==> src/rtl/serial_adder_pkg.sv <==
// Shared definitions for the bit-serial adder/subtractor: FSM encoding and width limits.
package serial_adder_pkg;

    localparam int unsigned WIDTH_DEFAULT = 8;
    localparam int unsigned WIDTH_MAX     = 32;

    typedef enum logic [1:0] {
        ST_IDLE = 2'd0,
        ST_RUN  = 2'd1,
        ST_DONE = 2'd2
    } state_t;

    // Bit counter must be able to hold the value WIDTH.
    function automatic int unsigned cnt_width(input int unsigned width);
        return $clog2(width + 1);
    endfunction

endpackage

==> src/rtl/full_adder.sv <==
// One-bit combinational full adder used by the serial datapath.
module full_adder (
    input  logic x,
    input  logic y,
    input  logic z,
    output logic s,
    output logic c
);

    assign s = x ^ y ^ z;
    assign c = (x & y) | (z & (x ^ y));

endmodule

==> src/rtl/serial_adder.sv <==
// Bit-serial add/subtract, LSB first, one bit per clock through a single full adder.
module serial_adder
    import serial_adder_pkg::*;
#(
    parameter int unsigned WIDTH = WIDTH_DEFAULT
) (
    input  logic             clk,
    input  logic             rst_n,
    input  logic             start,
    input  logic             sub,
    input  logic [WIDTH-1:0] a,
    input  logic [WIDTH-1:0] b,
    input  logic             cin,
    output logic             busy,
    output logic             done,
    output logic [WIDTH-1:0] sum,
    output logic             cout,
    output logic             ovf
);

    localparam int unsigned      CNT_W    = cnt_width(WIDTH);
    localparam logic [CNT_W-1:0] LAST_BIT = CNT_W'(WIDTH - 1);

    state_t           r_state;
    state_t           w_state_nxt;
    logic [WIDTH-1:0] r_a;
    logic [WIDTH-1:0] r_b;
    logic [WIDTH-1:0] r_res;
    logic             r_carry;
    logic [CNT_W-1:0] r_cnt;

    logic             w_load;
    logic             w_step;
    logic             w_last;
    logic             w_busy_nxt;
    logic             w_done_nxt;
    logic             w_s;
    logic             w_c;
    logic [WIDTH-1:0] w_res_nxt;

    full_adder u_fa (
        .x (r_a[0]),
        .y (r_b[0]),
        .z (r_carry),
        .s (w_s),
        .c (w_c)
    );

    // New sum bit enters from the MSB side so bit 0 ends up in position 0.
    generate
        if (WIDTH == 1) begin : g_res_w1
            assign w_res_nxt = w_s;
        end else begin : g_res_wn
            assign w_res_nxt = {w_s, r_res[WIDTH-1:1]};
        end
    endgenerate

    always_ff @(posedge clk or negedge rst_n) begin
        if (!rst_n) begin
            r_state <= ST_IDLE;
        end else begin
            r_state <= w_state_nxt;
        end
    end

    always_comb begin
        w_state_nxt = r_state;
        w_load      = 1'b0;
        w_step      = 1'b0;
        w_last      = 1'b0;
        w_busy_nxt  = 1'b0;
        w_done_nxt  = 1'b0;
        case (r_state)
            ST_IDLE: begin
                if (start) begin
                    w_load      = 1'b1;
                    w_busy_nxt  = 1'b1;
                    w_state_nxt = ST_RUN;
                end
            end
            ST_RUN: begin
                w_step = 1'b1;
                if (r_cnt == LAST_BIT) begin
                    w_last      = 1'b1;
                    w_done_nxt  = 1'b1;
                    w_state_nxt = ST_DONE;
                end else begin
                    w_busy_nxt  = 1'b1;
                end
            end
            ST_DONE: begin
                w_state_nxt = ST_IDLE;
            end
            default: begin
                w_state_nxt = ST_IDLE;
            end
        endcase
    end

    // Operand shifters, carry, counter, and the result register published only on the last bit.
    always_ff @(posedge clk or negedge rst_n) begin
        if (!rst_n) begin
            r_a     <= '0;
            r_b     <= '0;
            r_res   <= '0;
            r_carry <= 1'b0;
            r_cnt   <= '0;
            busy    <= 1'b0;
            done    <= 1'b0;
            sum     <= '0;
            cout    <= 1'b0;
            ovf     <= 1'b0;
        end else begin
            busy <= w_busy_nxt;
            done <= w_done_nxt;
            if (w_load) begin
                r_a     <= a;
                r_b     <= sub ? ~b : b;
                r_carry <= sub | cin;
                r_cnt   <= '0;
            end else if (w_step) begin
                r_a     <= r_a >> 1;
                r_b     <= r_b >> 1;
                r_carry <= w_c;
                r_res   <= w_res_nxt;
                r_cnt   <= r_cnt + CNT_W'(1);
                if (w_last) begin
                    sum  <= w_res_nxt;
                    cout <= w_c;
                    ovf  <= r_carry ^ w_c;
                end
            end
        end
    end

endmodule

==> config.mk <==
export PLATFORM = asap7
export DESIGN_NAME = serial_adder
export DESIGN_NICKNAME = d
export VERILOG_FILES = /design/src/rtl/serial_adder_pkg.sv /design/src/rtl/full_adder.sv /design/src/rtl/serial_adder.sv
export SDC_FILE = /design/constraint.sdc
export NUM_CORES = 1
export LEC_CHECK = 0
export BUFFER_PORTS_ARGS = -buffer_cell BUFx3_ASAP7_75t_R
export CORE_UTILIZATION = 55
export CORNER = TC
export CTS_CLUSTER_DIAMETER = 10
export DETAILED_ROUTE_END_ITERATION = 8
export MAX_ROUTING_LAYER = M5
export PLACE_DENSITY_LB_ADDON = 0.25
export SYNTH_ARGS = -nofsm -noshare
export SYNTH_HDL_FRONTEND = slang
export SYNTH_HIERARCHICAL = 1
export SYNTH_MINIMUM_KEEP_SIZE = 0
export SYNTH_SLANG_ARGS = --single-unit
==> constraint.sdc <==
# times in ps, capacitances in fF
create_clock -name clk -period 415 [get_ports clk]
set_input_delay 20.75 -clock clk [delete_from_list [all_inputs] [get_ports clk]]
set_output_delay 20.75 -clock clk [all_outputs]
set_load 0.5 [all_outputs]
==> run metrics, run 1 <==
number of global-route vias before repair=1,812; PwrDens=13,500 nW/um^2; crit-path cells=OR3x1, OR4x1, INVx2, AO221x1; slowest library cell on the worst path=DFFASRHQNx1; GR Util M3=13.4%; Setup CP Type=flip-flop to flip-flop; count of final setup violators=0; Clock Power Share=12.3%; std cell rows=27; Hold Path Class=input pin to flip-flop; most frequent cells in the layout=42 x DFFASRHQNx1, 42 x TIEHIx1, 34 x INVx1, 34 x BUFx3, 13 x AOI21x1; Starting Density=56.1%; largest net degree at the start of global routing=43; sequential share of the synthesized area=53.0%; Clock Pin Slew Worst Setup and Hold Paths=38 ps; WL/cell=1.43 um; flop2flop setup slack=120 ps; via count=1,951; Placeable Area=53.5 um^2; Remaining Overflow, GRT=0; Avg Cell Area, Syn=0.156 um^2; Ant. Diodes=0; GRT M4 Usage=2.84%; DRT iter0 DRCs=20; Max Cap Viol=0; DPL Wire Length=341 um; worst slew pin tran=182 ps; Pre-Repair DR Iteration Count=3; Internal Power=0.316 mW; worst-path maximum fanout=13; share of post-route cells with drive strength above 1=31.1%; status=finished clean; Mapped Cells=193; Worst Path Buf+Inv=1; # Post-CTS Setup Buffers=0; Synth Warn #=33; pre-CTS setup slack=122 ps; Max Clk Rate=3.39 GHz; CTS Buf Count=5; Pwr Total=0.492 mW; WP data arrival=333 ps; register share of total power=44.5%; # nets final=291; via density per instance=6.02; final hold vios=0; Comb power frac=43.2%; minimum clock period=295 ps; sw frac=35.8%; Rel. slew slack=43.1%; RSZ-0062 raised after global routing=false; Critical Path Sink Type=flip-flop; I/O Pins=33; worst ir drop on vdd=3.37 mV; FF+latch count, synth=42; number of remaining DRC errors=0; die area=88.2 um^2; Startpoint Class=flip-flop; Setup WS post-layout=120 ps; design area=36.5 um^2; worst skew pair latency=54 ps; CTS Buffer Depth=2; die width=9.39 um; leakage=23.0 nW; GRT M2 Usage=15.4%; GP Congestion=0.537; Post-Syn Area=30.0 um^2; fill cell count=293; Die Span Y=9.39 um; layout overhead on the synthesized area=21.4%; Tot GR Track Use=9.06%; CTS root buffer=BUFx2; Port Buffers=32; CTS HTree Levels=2; CTS tree=done; Post-Route WL=463 um; Max Slew Vio Count=0; Largest stage delay, worst path=83 ps; sw power=0.176 mW; Yosys cell types=28; Placed Area=35.4 um^2; cell family with most CP delay=simple AND/OR/NAND/NOR gates; CTS Sinks=42; GRT busiest layer=M2; setup_tns=0 ps; final antenna-violating net count=0; endpoint required time on the critical path=452 ps; Setup Skew=5.14 ps; global-route wire length before repair=785 um; Final Cycle Share=71.2%
[per-stage QoR]
step / util [%] / std cells / hold WS (ps)
after floorplan: - / 234 / -0.413
after global placement: 66.1 / 311 / 41.5
after detailed placement: 66.1 / 311 / 41.8
after CTS: 68.1 / 324 / 1.73
after global routing: 68.1 / 324 / 0.428
final: 68.1 / 324 / 3.52
[worst paths after layout]
kind | startpoint | end | cells past startpoint
max in group asynchronous | rst_n | r_a[4]$_DFFE_PN0P_ | 3
max reg2reg | r_cnt[0]$_DFFE_PN0P_ | r_cnt[3]$_DFFE_PN0P_ | 4
min in group asynchronous | rst_n | ovf$_DFFE_PN0P_ | 3
min | b[7] | r_b[7]$_DFFE_PN0P_ | 4
min reg2reg | r_b[7]$_DFFE_PN0P_ | r_b[7]$_DFFE_PN0P_ | 1
max | r_cnt[0]$_DFFE_PN0P_ | r_cnt[3]$_DFFE_PN0P_ | 4
[cell usage after synthesis (all sizes together)]
cell type  number  area [um^2]
DFFASRHQN      42         15.9
INV            37         1.69
AOI21          13         1.52
AO21           12         1.05
AND2           11        0.962
AND3           11        0.962
BUF            11        0.977
NOR2           10        0.875
XNOR2           8         1.28
OA222           7         1.22
OA21            6        0.612
OR3             5        0.437
OAI21           4        0.467
AOI22           3        0.437
AO22            2        0.262
OAI22           2        0.292
OR4             2        0.204
AND4            1        0.102
AO221           1        0.146
FA              1        0.204
NAND2           1       0.0875
OA211           1        0.117
TIEHI           1       0.0437
XOR2            1        0.160
[power groups by stage]
stage | registers, mW | clock network, mW | logic (mW)
floorplan | 0.218 | 0 | 0.176
global placement | 0.223 | 0 | 0.210
detailed placement | 0.223 | 0 | 0.212
CTS | 0.219 | 0.0612 | 0.214
global route | 0.222 | 0.0648 | 0.224
finish | 0.219 | 0.0607 | 0.213
[what timing repair did]
action / CTS / global route
endpoints found under the hold margin: 44 / 0
gates resized for setup: 0 / 0
hold buffers: 5 / 0
[worst register-to-register path, stage delays in order (launching register included)]
cell         delay, ps
DFFASRHQNx1         83
OR3x1               39
OR4x1               73
INVx2               50
AO221x1             34
[final cells by class]
cell class | count | area (um^2) | area share, %
tie cells | 42 | 1.84 | 5.04
well taps | 54 | 1.57 | 4.32
clock buffers | 6 | 0.539 | 1.48
inverters | 37 | 1.69 | 4.64
flip-flops and latches | 42 | 15.9 | 43.7
repair buffers | 39 | 3.34 | 9.16
multi-input cells | 102 | 11.4 | 31.3
clock inverters | 2 | 0.146 | 0.400
[kinds of logic after synthesis]
family | share of synthesized area [%]
fa+ha+maj | 0.680
compound gates | 20.4
buf+inv | 8.88
flops | 53.0
xor+xnor | 4.81
simple gates | 12.1
other cells | 0.146
[flip-flops by register name (all words and copies together) (netlist names), 2 cells and up]
| register | flops |
|---|---|
| r_b | 8 |
| r_state | 2 |
| r_res | 7 |
| sum | 8 |
| r_a | 8 |
| r_cnt | 4 |
[per-layer routing]
| metal | wire length [um] | part of all wire, % | vias to the layer above |
|---|---|---|---|
| M1 | - | - | 741 |
| M2 | 175 | 38 | 1078 |
| M3 | 225 | 49 | 112 |
| M4 | 43 | 9.3 | 20 |
| M5 | 18 | 3.9 | 0 |
| M6 | 0 | 0 | 0 |
| M7 | 0 | 0 | - |
Power figures use the tool's default switching activity.
==> run 2: changes to the inputs <==
--- a/config.mk
+++ b/config.mk
@@ -6,7 +6,7 @@
 export NUM_CORES = 1
 export LEC_CHECK = 0
 export BUFFER_PORTS_ARGS = -buffer_cell BUFx3_ASAP7_75t_R
-export CORE_UTILIZATION = 55
+export CORE_UTILIZATION = 52
 export CORNER = TC
 export CTS_CLUSTER_DIAMETER = 10
 export DETAILED_ROUTE_END_ITERATION = 8
==> constraint.sdc (replaced) <==
# times in ps, capacitances in fF
create_clock -name clk -period 260 [get_ports clk]
set_input_delay 13 -clock clk [delete_from_list [all_inputs] [get_ports clk]]
set_output_delay 13 -clock clk [all_outputs]
set_load 0.5 [all_outputs]
==> run 2 against run 1 <==
Against the previous run:
- first-iteration DRC count grew 130%
- routed wire length grew 9.7%
- core utilization grew 1.0 points
- maximum frequency grew 18%
- clock skew grew 1.7 ps
- cell count grew 6.2%
- clock-buffer cell count is the same
- die area grew 4.5%
- largest power group is now combinational logic
==> run metrics, run 2 (same netlist as run 1, synthesis figures left out) <==
Reg2Reg Launch Point=r_cnt[2]$_DFFE_PN0P_; CTS HTree Levels=2; status=finished clean; Clock Pin Slew Worst Setup and Hold Paths=40 ps; Starting Density=54.5%; via density per instance=5.88; GRT busiest layer=M3; worst ir drop on vdd=5.10 mV; Max Slew Vio Count=0; Rel. slew slack=42.7%; Reg-to-Reg End=sum[4]$_DFFE_PN0P_; Largest regs=r_a: 8 flops, r_b: 8 flops, sum: 8 flops; minimum clock period=249 ps; worst skew pair latency=57 ps; CTS root buffer=BUFx2; DPL Wire Length=368 um; CTS tree=done; CTS Sinks=42; Post-Route WL=508 um; GRT M2 Usage=15.3%; # Post-CTS Setup Buffers=0; Worst Setup SP=r_cnt[2]$_DFFE_PN0P_; WP data arrival=288 ps; Remaining Overflow, GRT=0; via count=2,021; CP Capture Point=sum[4]$_DFFE_PN0P_; std cell rows=27; final antenna-violating net count=0; die width=9.60 um; Placeable Area=55.1 um^2; worst slew pin tran=183 ps; GP Congestion=0.520; setup_tns=0 ps; Ant. Diodes=0; Die Span Y=9.60 um; Setup CP Type=flip-flop to flip-flop; RSZ-0062 raised after global routing=false; global-route wire length before repair=861 um; WL/cell=1.48 um; largest net degree at the start of global routing=43; Inst Count DP=318; Non-Filler Instances=344; pre-CTS setup slack=13.6 ps; die area=92.1 um^2; GR Util M3=15.8%; DRT iter0 DRCs=45; final hold vios=0; Critical Path Sink Type=flip-flop; design area=38.1 um^2; most frequent cells in the layout=42 x DFFASRHQNx1, 42 x TIEHIx1, 41 x BUFx3; Hold Worst Slack=1.86 ps; number of global-route vias before repair=1,983; Max Cap Viol=0; I/O Pins=33; Hold Path Class=input pin to flip-flop; PwrDens=21,400 nW/um^2; Port Buffers=32; Startpoint Class=flip-flop; Final Cycle Share=96.0%; layout overhead on the synthesized area=26.8%; CTS Buf Count=5; Tot GR Track Use=9.85%; Pre-Repair DR Iteration Count=3; Setup Skew=6.89 ps; share of post-route cells with drive strength above 1=35.9%; Reg2Reg Depth=5; number of remaining DRC errors=0; count of final setup violators=0; worst-path maximum fanout=12; hold_sp=a[2]; Pwr Total=0.813 mW; GRT M4 Usage=3.06%; Max Clk Rate=4.01 GHz; Setup WS post-layout=10.5 ps; leakage=25.1 nW; # nets final=311; CTS Buffer Depth=2; Placed Area=36.0 um^2; fin util=69.1%; endpoint required time on the critical path=299 ps; flop2flop setup slack=11 ps
==> run 2: changes by cell type in the layout (fill, tap and decap cells not counted), sizes merged <==
| cell | previous run | this run |
|---|---|---|
| BUF | 45 | 65 |
==> run 2: power by group <==
| part | switching [mW] | leakage (nW) | internal, mW | total (mW) |
|---|---|---|---|---|
| logic | 0.166 | 17.1 | 0.194 | 0.360 |
| registers | 0.0573 | 7.08 | 0.289 | 0.346 |
| clock network | 0.0669 | 0.878 | 0.0401 | 0.107 |
| total | 0.290 | 25.1 | 0.523 | 0.813 |
==> run 2: worst min-delay path by stage <==
stage / slack (ps) / to / depth (start not counted)
2_1_floorplan: -8 / busy$_DFF_PN0_ / 0
3_3_place_gp: 34 / r_a[7]$_DFFE_PN0P_ / 3
3_5_place_dp: 34 / r_a[7]$_DFFE_PN0P_ / 3
4_1_cts: 0.04 / r_a[7]$_DFFE_PN0P_ / 3
5_1_grt: 0.7 / r_a[0]$_DFFE_PN0P_ / 4
6_report: 2 / r_a[2]$_DFFE_PN0P_ / 4
==> run 2: layout make-up <==
type,count,area [um^2]
tie,42,1.84
inverter,37,1.69
clock inverter,2,0.190
timing repair buffer,59,4.90
multi-input combinational,102,11.4
sequential,42,15.9
tap,54,1.57
fill,299,17.0
clock buffer,6,0.569
==> run 2: timing repair <==
action | CTS | global route
hold endpoints to repair | 54 | 0
setup endpoints to repair | 0 | 0
hold buffers | 18 | 0
resized for setup | 0 | 0
==> run 2: routing by layer <==
| metal | part of all wire [%] | vias to the layer above | wire (um) |
|---|---|---|---|
| M1 | - | 781 | - |
| M2 | 34 | 1118 | 174 |
| M3 | 52 | 100 | 262 |
| M4 | 9.6 | 22 | 49 |
| M5 | 4.3 | 0 | 22 |
| M6 | 0 | 0 | 0 |
| M7 | 0 | - | 0 |
==> run 2: worst max-delay path, stage by stage (launching register included) <==
cell and delay, ps:
DFFASRHQNx1 76, OR3x1 39, OR4x1 46, BUFx3 33, AND2x2 26, AOI21x1 11
==> run 3: changes to the inputs <==
--- a/config.mk
+++ b/config.mk
@@ -5,7 +5,7 @@
 export SDC_FILE = /design/constraint.sdc
 export NUM_CORES = 1
 export LEC_CHECK = 0
-export BUFFER_PORTS_ARGS = -buffer_cell BUFx3_ASAP7_75t_R
+export BUFFER_PORTS_ARGS = -buffer_cell BUFx2_ASAP7_75t_R
 export CORE_UTILIZATION = 52
 export CORNER = TC
 export CTS_CLUSTER_DIAMETER = 10
==> run 3 against run 2 <==
Against the previous run:
- global-route usage fell by 0.57 points
- via count fell by 2.4%
- sequential share of layout area rose by 0.95 points
- hold slack got worse by 0.56 ps
- flip-flop and latch count did not move
- clock power fell by 16%
- cell area fell by 2.2%
- worst setup slack got worse by 0.88 ps
- sequential power barely moved
- register-to-register slack barely moved
- first-iteration DRC count rose by 33%
- critical path type unchanged
- largest cell class unchanged
==> run metrics, run 3 (same netlist as run 1, synthesis figures left out) <==
status=finished clean; Startpoint Class=flip-flop; PwrDens=21,000 nW/um^2; GR Util M3=14.4%; # nets final=308; Largest regs=r_a: 8 flops, r_b: 8 flops, sum: 8 flops; Placed Area=35.5 um^2; GRT busiest layer=M2; most frequent cells in the layout=53 x BUFx2, 42 x DFFASRHQNx1, 42 x TIEHIx1; # resized after CTS=0; worst ir drop on vdd=4.75 mV; Die Span Y=9.60 um; commonest non-fill, non-tap cell in the layout=BUFx2; final antenna-violating net count=0; Tot GR Track Use=9.28%; register share of total power=44.1%; layout overhead on the synthesized area=24.0%; CTS Buffer Depth=2; Critical Path Sink Type=flip-flop; Pwr Total=0.784 mW; CTS HTree Levels=2; via count=1,973; die width=9.60 um; RSZ-0062 raised after global routing=false; WL M3=236 um; endpoint required time on the critical path=296 ps; CTS tree=done; Port Buffers=32; Setup Skew=6.75 ps; Clock Pin Slew Worst Setup and Hold Paths=39 ps; Final Cycle Share=96.3%; Inst Count DP=318; GRT M4 Usage=2.83%; design area=37.2 um^2; Max Clk Rate=3.99 GHz; worst slew pin tran=183 ps; fill cell count=306; Clock Power Share=11.5%; minimum clock period=250 ps; via density per instance=5.79; M2 Wirelength=180 um; Comb power frac=44.4%; WP data arrival=286 ps; leakage=23.4 nW; Remaining Overflow, GRT=0; worst-path maximum fanout=12; DR WL M4=47 um; Pre-Repair DR Iteration Count=3; final hold vios=0; Max Cap Viol=0; count of final setup violators=0; setup_tns=0 ps; sw frac=36.3%; sw power=0.285 mW; Setup CP Type=flip-flop to flip-flop; Starting Density=54.5%; Ant. Diodes=0; Max Slew Vio Count=0; # Post-CTS Setup Buffers=0; DPL Wire Length=359 um; WL/cell=1.42 um; std cell rows=27; share of post-route cells with drive strength above 1=35.2%; CTS root buffer=BUFx2; CTS Buf Count=5; number of remaining DRC errors=0; CTS Sinks=42; die area=92.1 um^2; GP Congestion=0.526; Non-Filler Instances=341; worst skew pair latency=55 ps; Hold Path Class=input pin to asynchronous set/reset pin; GRT M2 Usage=15.1%; number of global-route vias before repair=1,939; Internal Power=0.499 mW; Rel. slew slack=42.7%; largest net degree at the start of global routing=43; global-route wire length before repair=823 um; DRT iter0 DRCs=60; Placeable Area=55.1 um^2; I/O Pins=33; Post-Route WL=484 um
-- run 3: changes by cell type in the layout (fill, tap and decap cells not counted) --
cell and delta:
INVx3 +1, BUFx2 +30, BUFx3 -32, INVx5 -1, BUFx10 -1
-- run 3: worst paths after layout --
kind                                 endpoint            startpoint  slack, ps  cells after the start
setup / recovery           sum[3]$_DFFE_PN0P_  r_cnt[2]$_DFFE_PN0P_         10                      5
hold / removal             r_b[7]$_DFFE_PN0P_                 rst_n          1                      2
setup reg to reg           sum[3]$_DFFE_PN0P_  r_cnt[2]$_DFFE_PN0P_         10                      5
hold reg to reg            sum[5]$_DFFE_PN0P_  r_res[6]$_DFFE_PN0P_         54                      1
max in group asynchronous    cout$_DFFE_PN0P_                 rst_n        216                      2
min in group clk           r_a[7]$_DFFE_PN0P_                  a[7]          3                      5
-- run 3: cell type report --
cell class	instances	area, um^2	share of cell area (%)
Sequential cell	42	15.9	42.8
Multi-Input combinational cell	102	11.4	30.6
Timing Repair Buffer	56	4.21	11.3
Tie cell	42	1.84	4.93
Inverter	37	1.69	4.54
Tap cell	54	1.57	4.23
Clock buffer	6	0.437	1.17
Clock inverter	2	0.160	0.431
-- run 3: timing repair --
action | in CTS | in global routing
setup endpoints to repair | 0 | 0
hold endpoints to repair | 53 | 1
hold buffers | 14 | 1
-- run 3: worst max-delay path, cell delays in order (launching register included) --
cell,delay (ps)
DFFASRHQNx1,75
OR3x1,39
OR4x1,46
BUFx3,33
AND2x2,27
AOI21x1,12
-- run 3: through the flow --
stage	util (%)	hold WS, ps	worst slack, ps
finish	67.6	1.30	9.64
global route	67.6	0.420	4.00
CTS	67.4	0.307	12.4
detailed placement	64.5	36.3	15.0
global placement	64.5	35.6	14.0
floorplan	-	-8.16	14.4
-- run 3: metal layers --
| layer | vias to the layer above | part of all wire [%] |
|---|---|---|
| M1 | 775 | - |
| M3 | 103 | 49 |
| M4 | 19 | 9.7 |
| M6 | 0 | 0 |
| M5 | 0 | 3.9 |
| M7 | - | 0 |
| M2 | 1076 | 37 |
-- run 3: power by group through the flow --
stage	clock (mW)	sequential, mW	combinational, mW
floorplan	0	0.348	0.281
global placement	0	0.351	0.341
detailed placement	0	0.352	0.346
CTS	0.0910	0.346	0.350
global route	0.0956	0.351	0.368
finish	0.0898	0.346	0.348
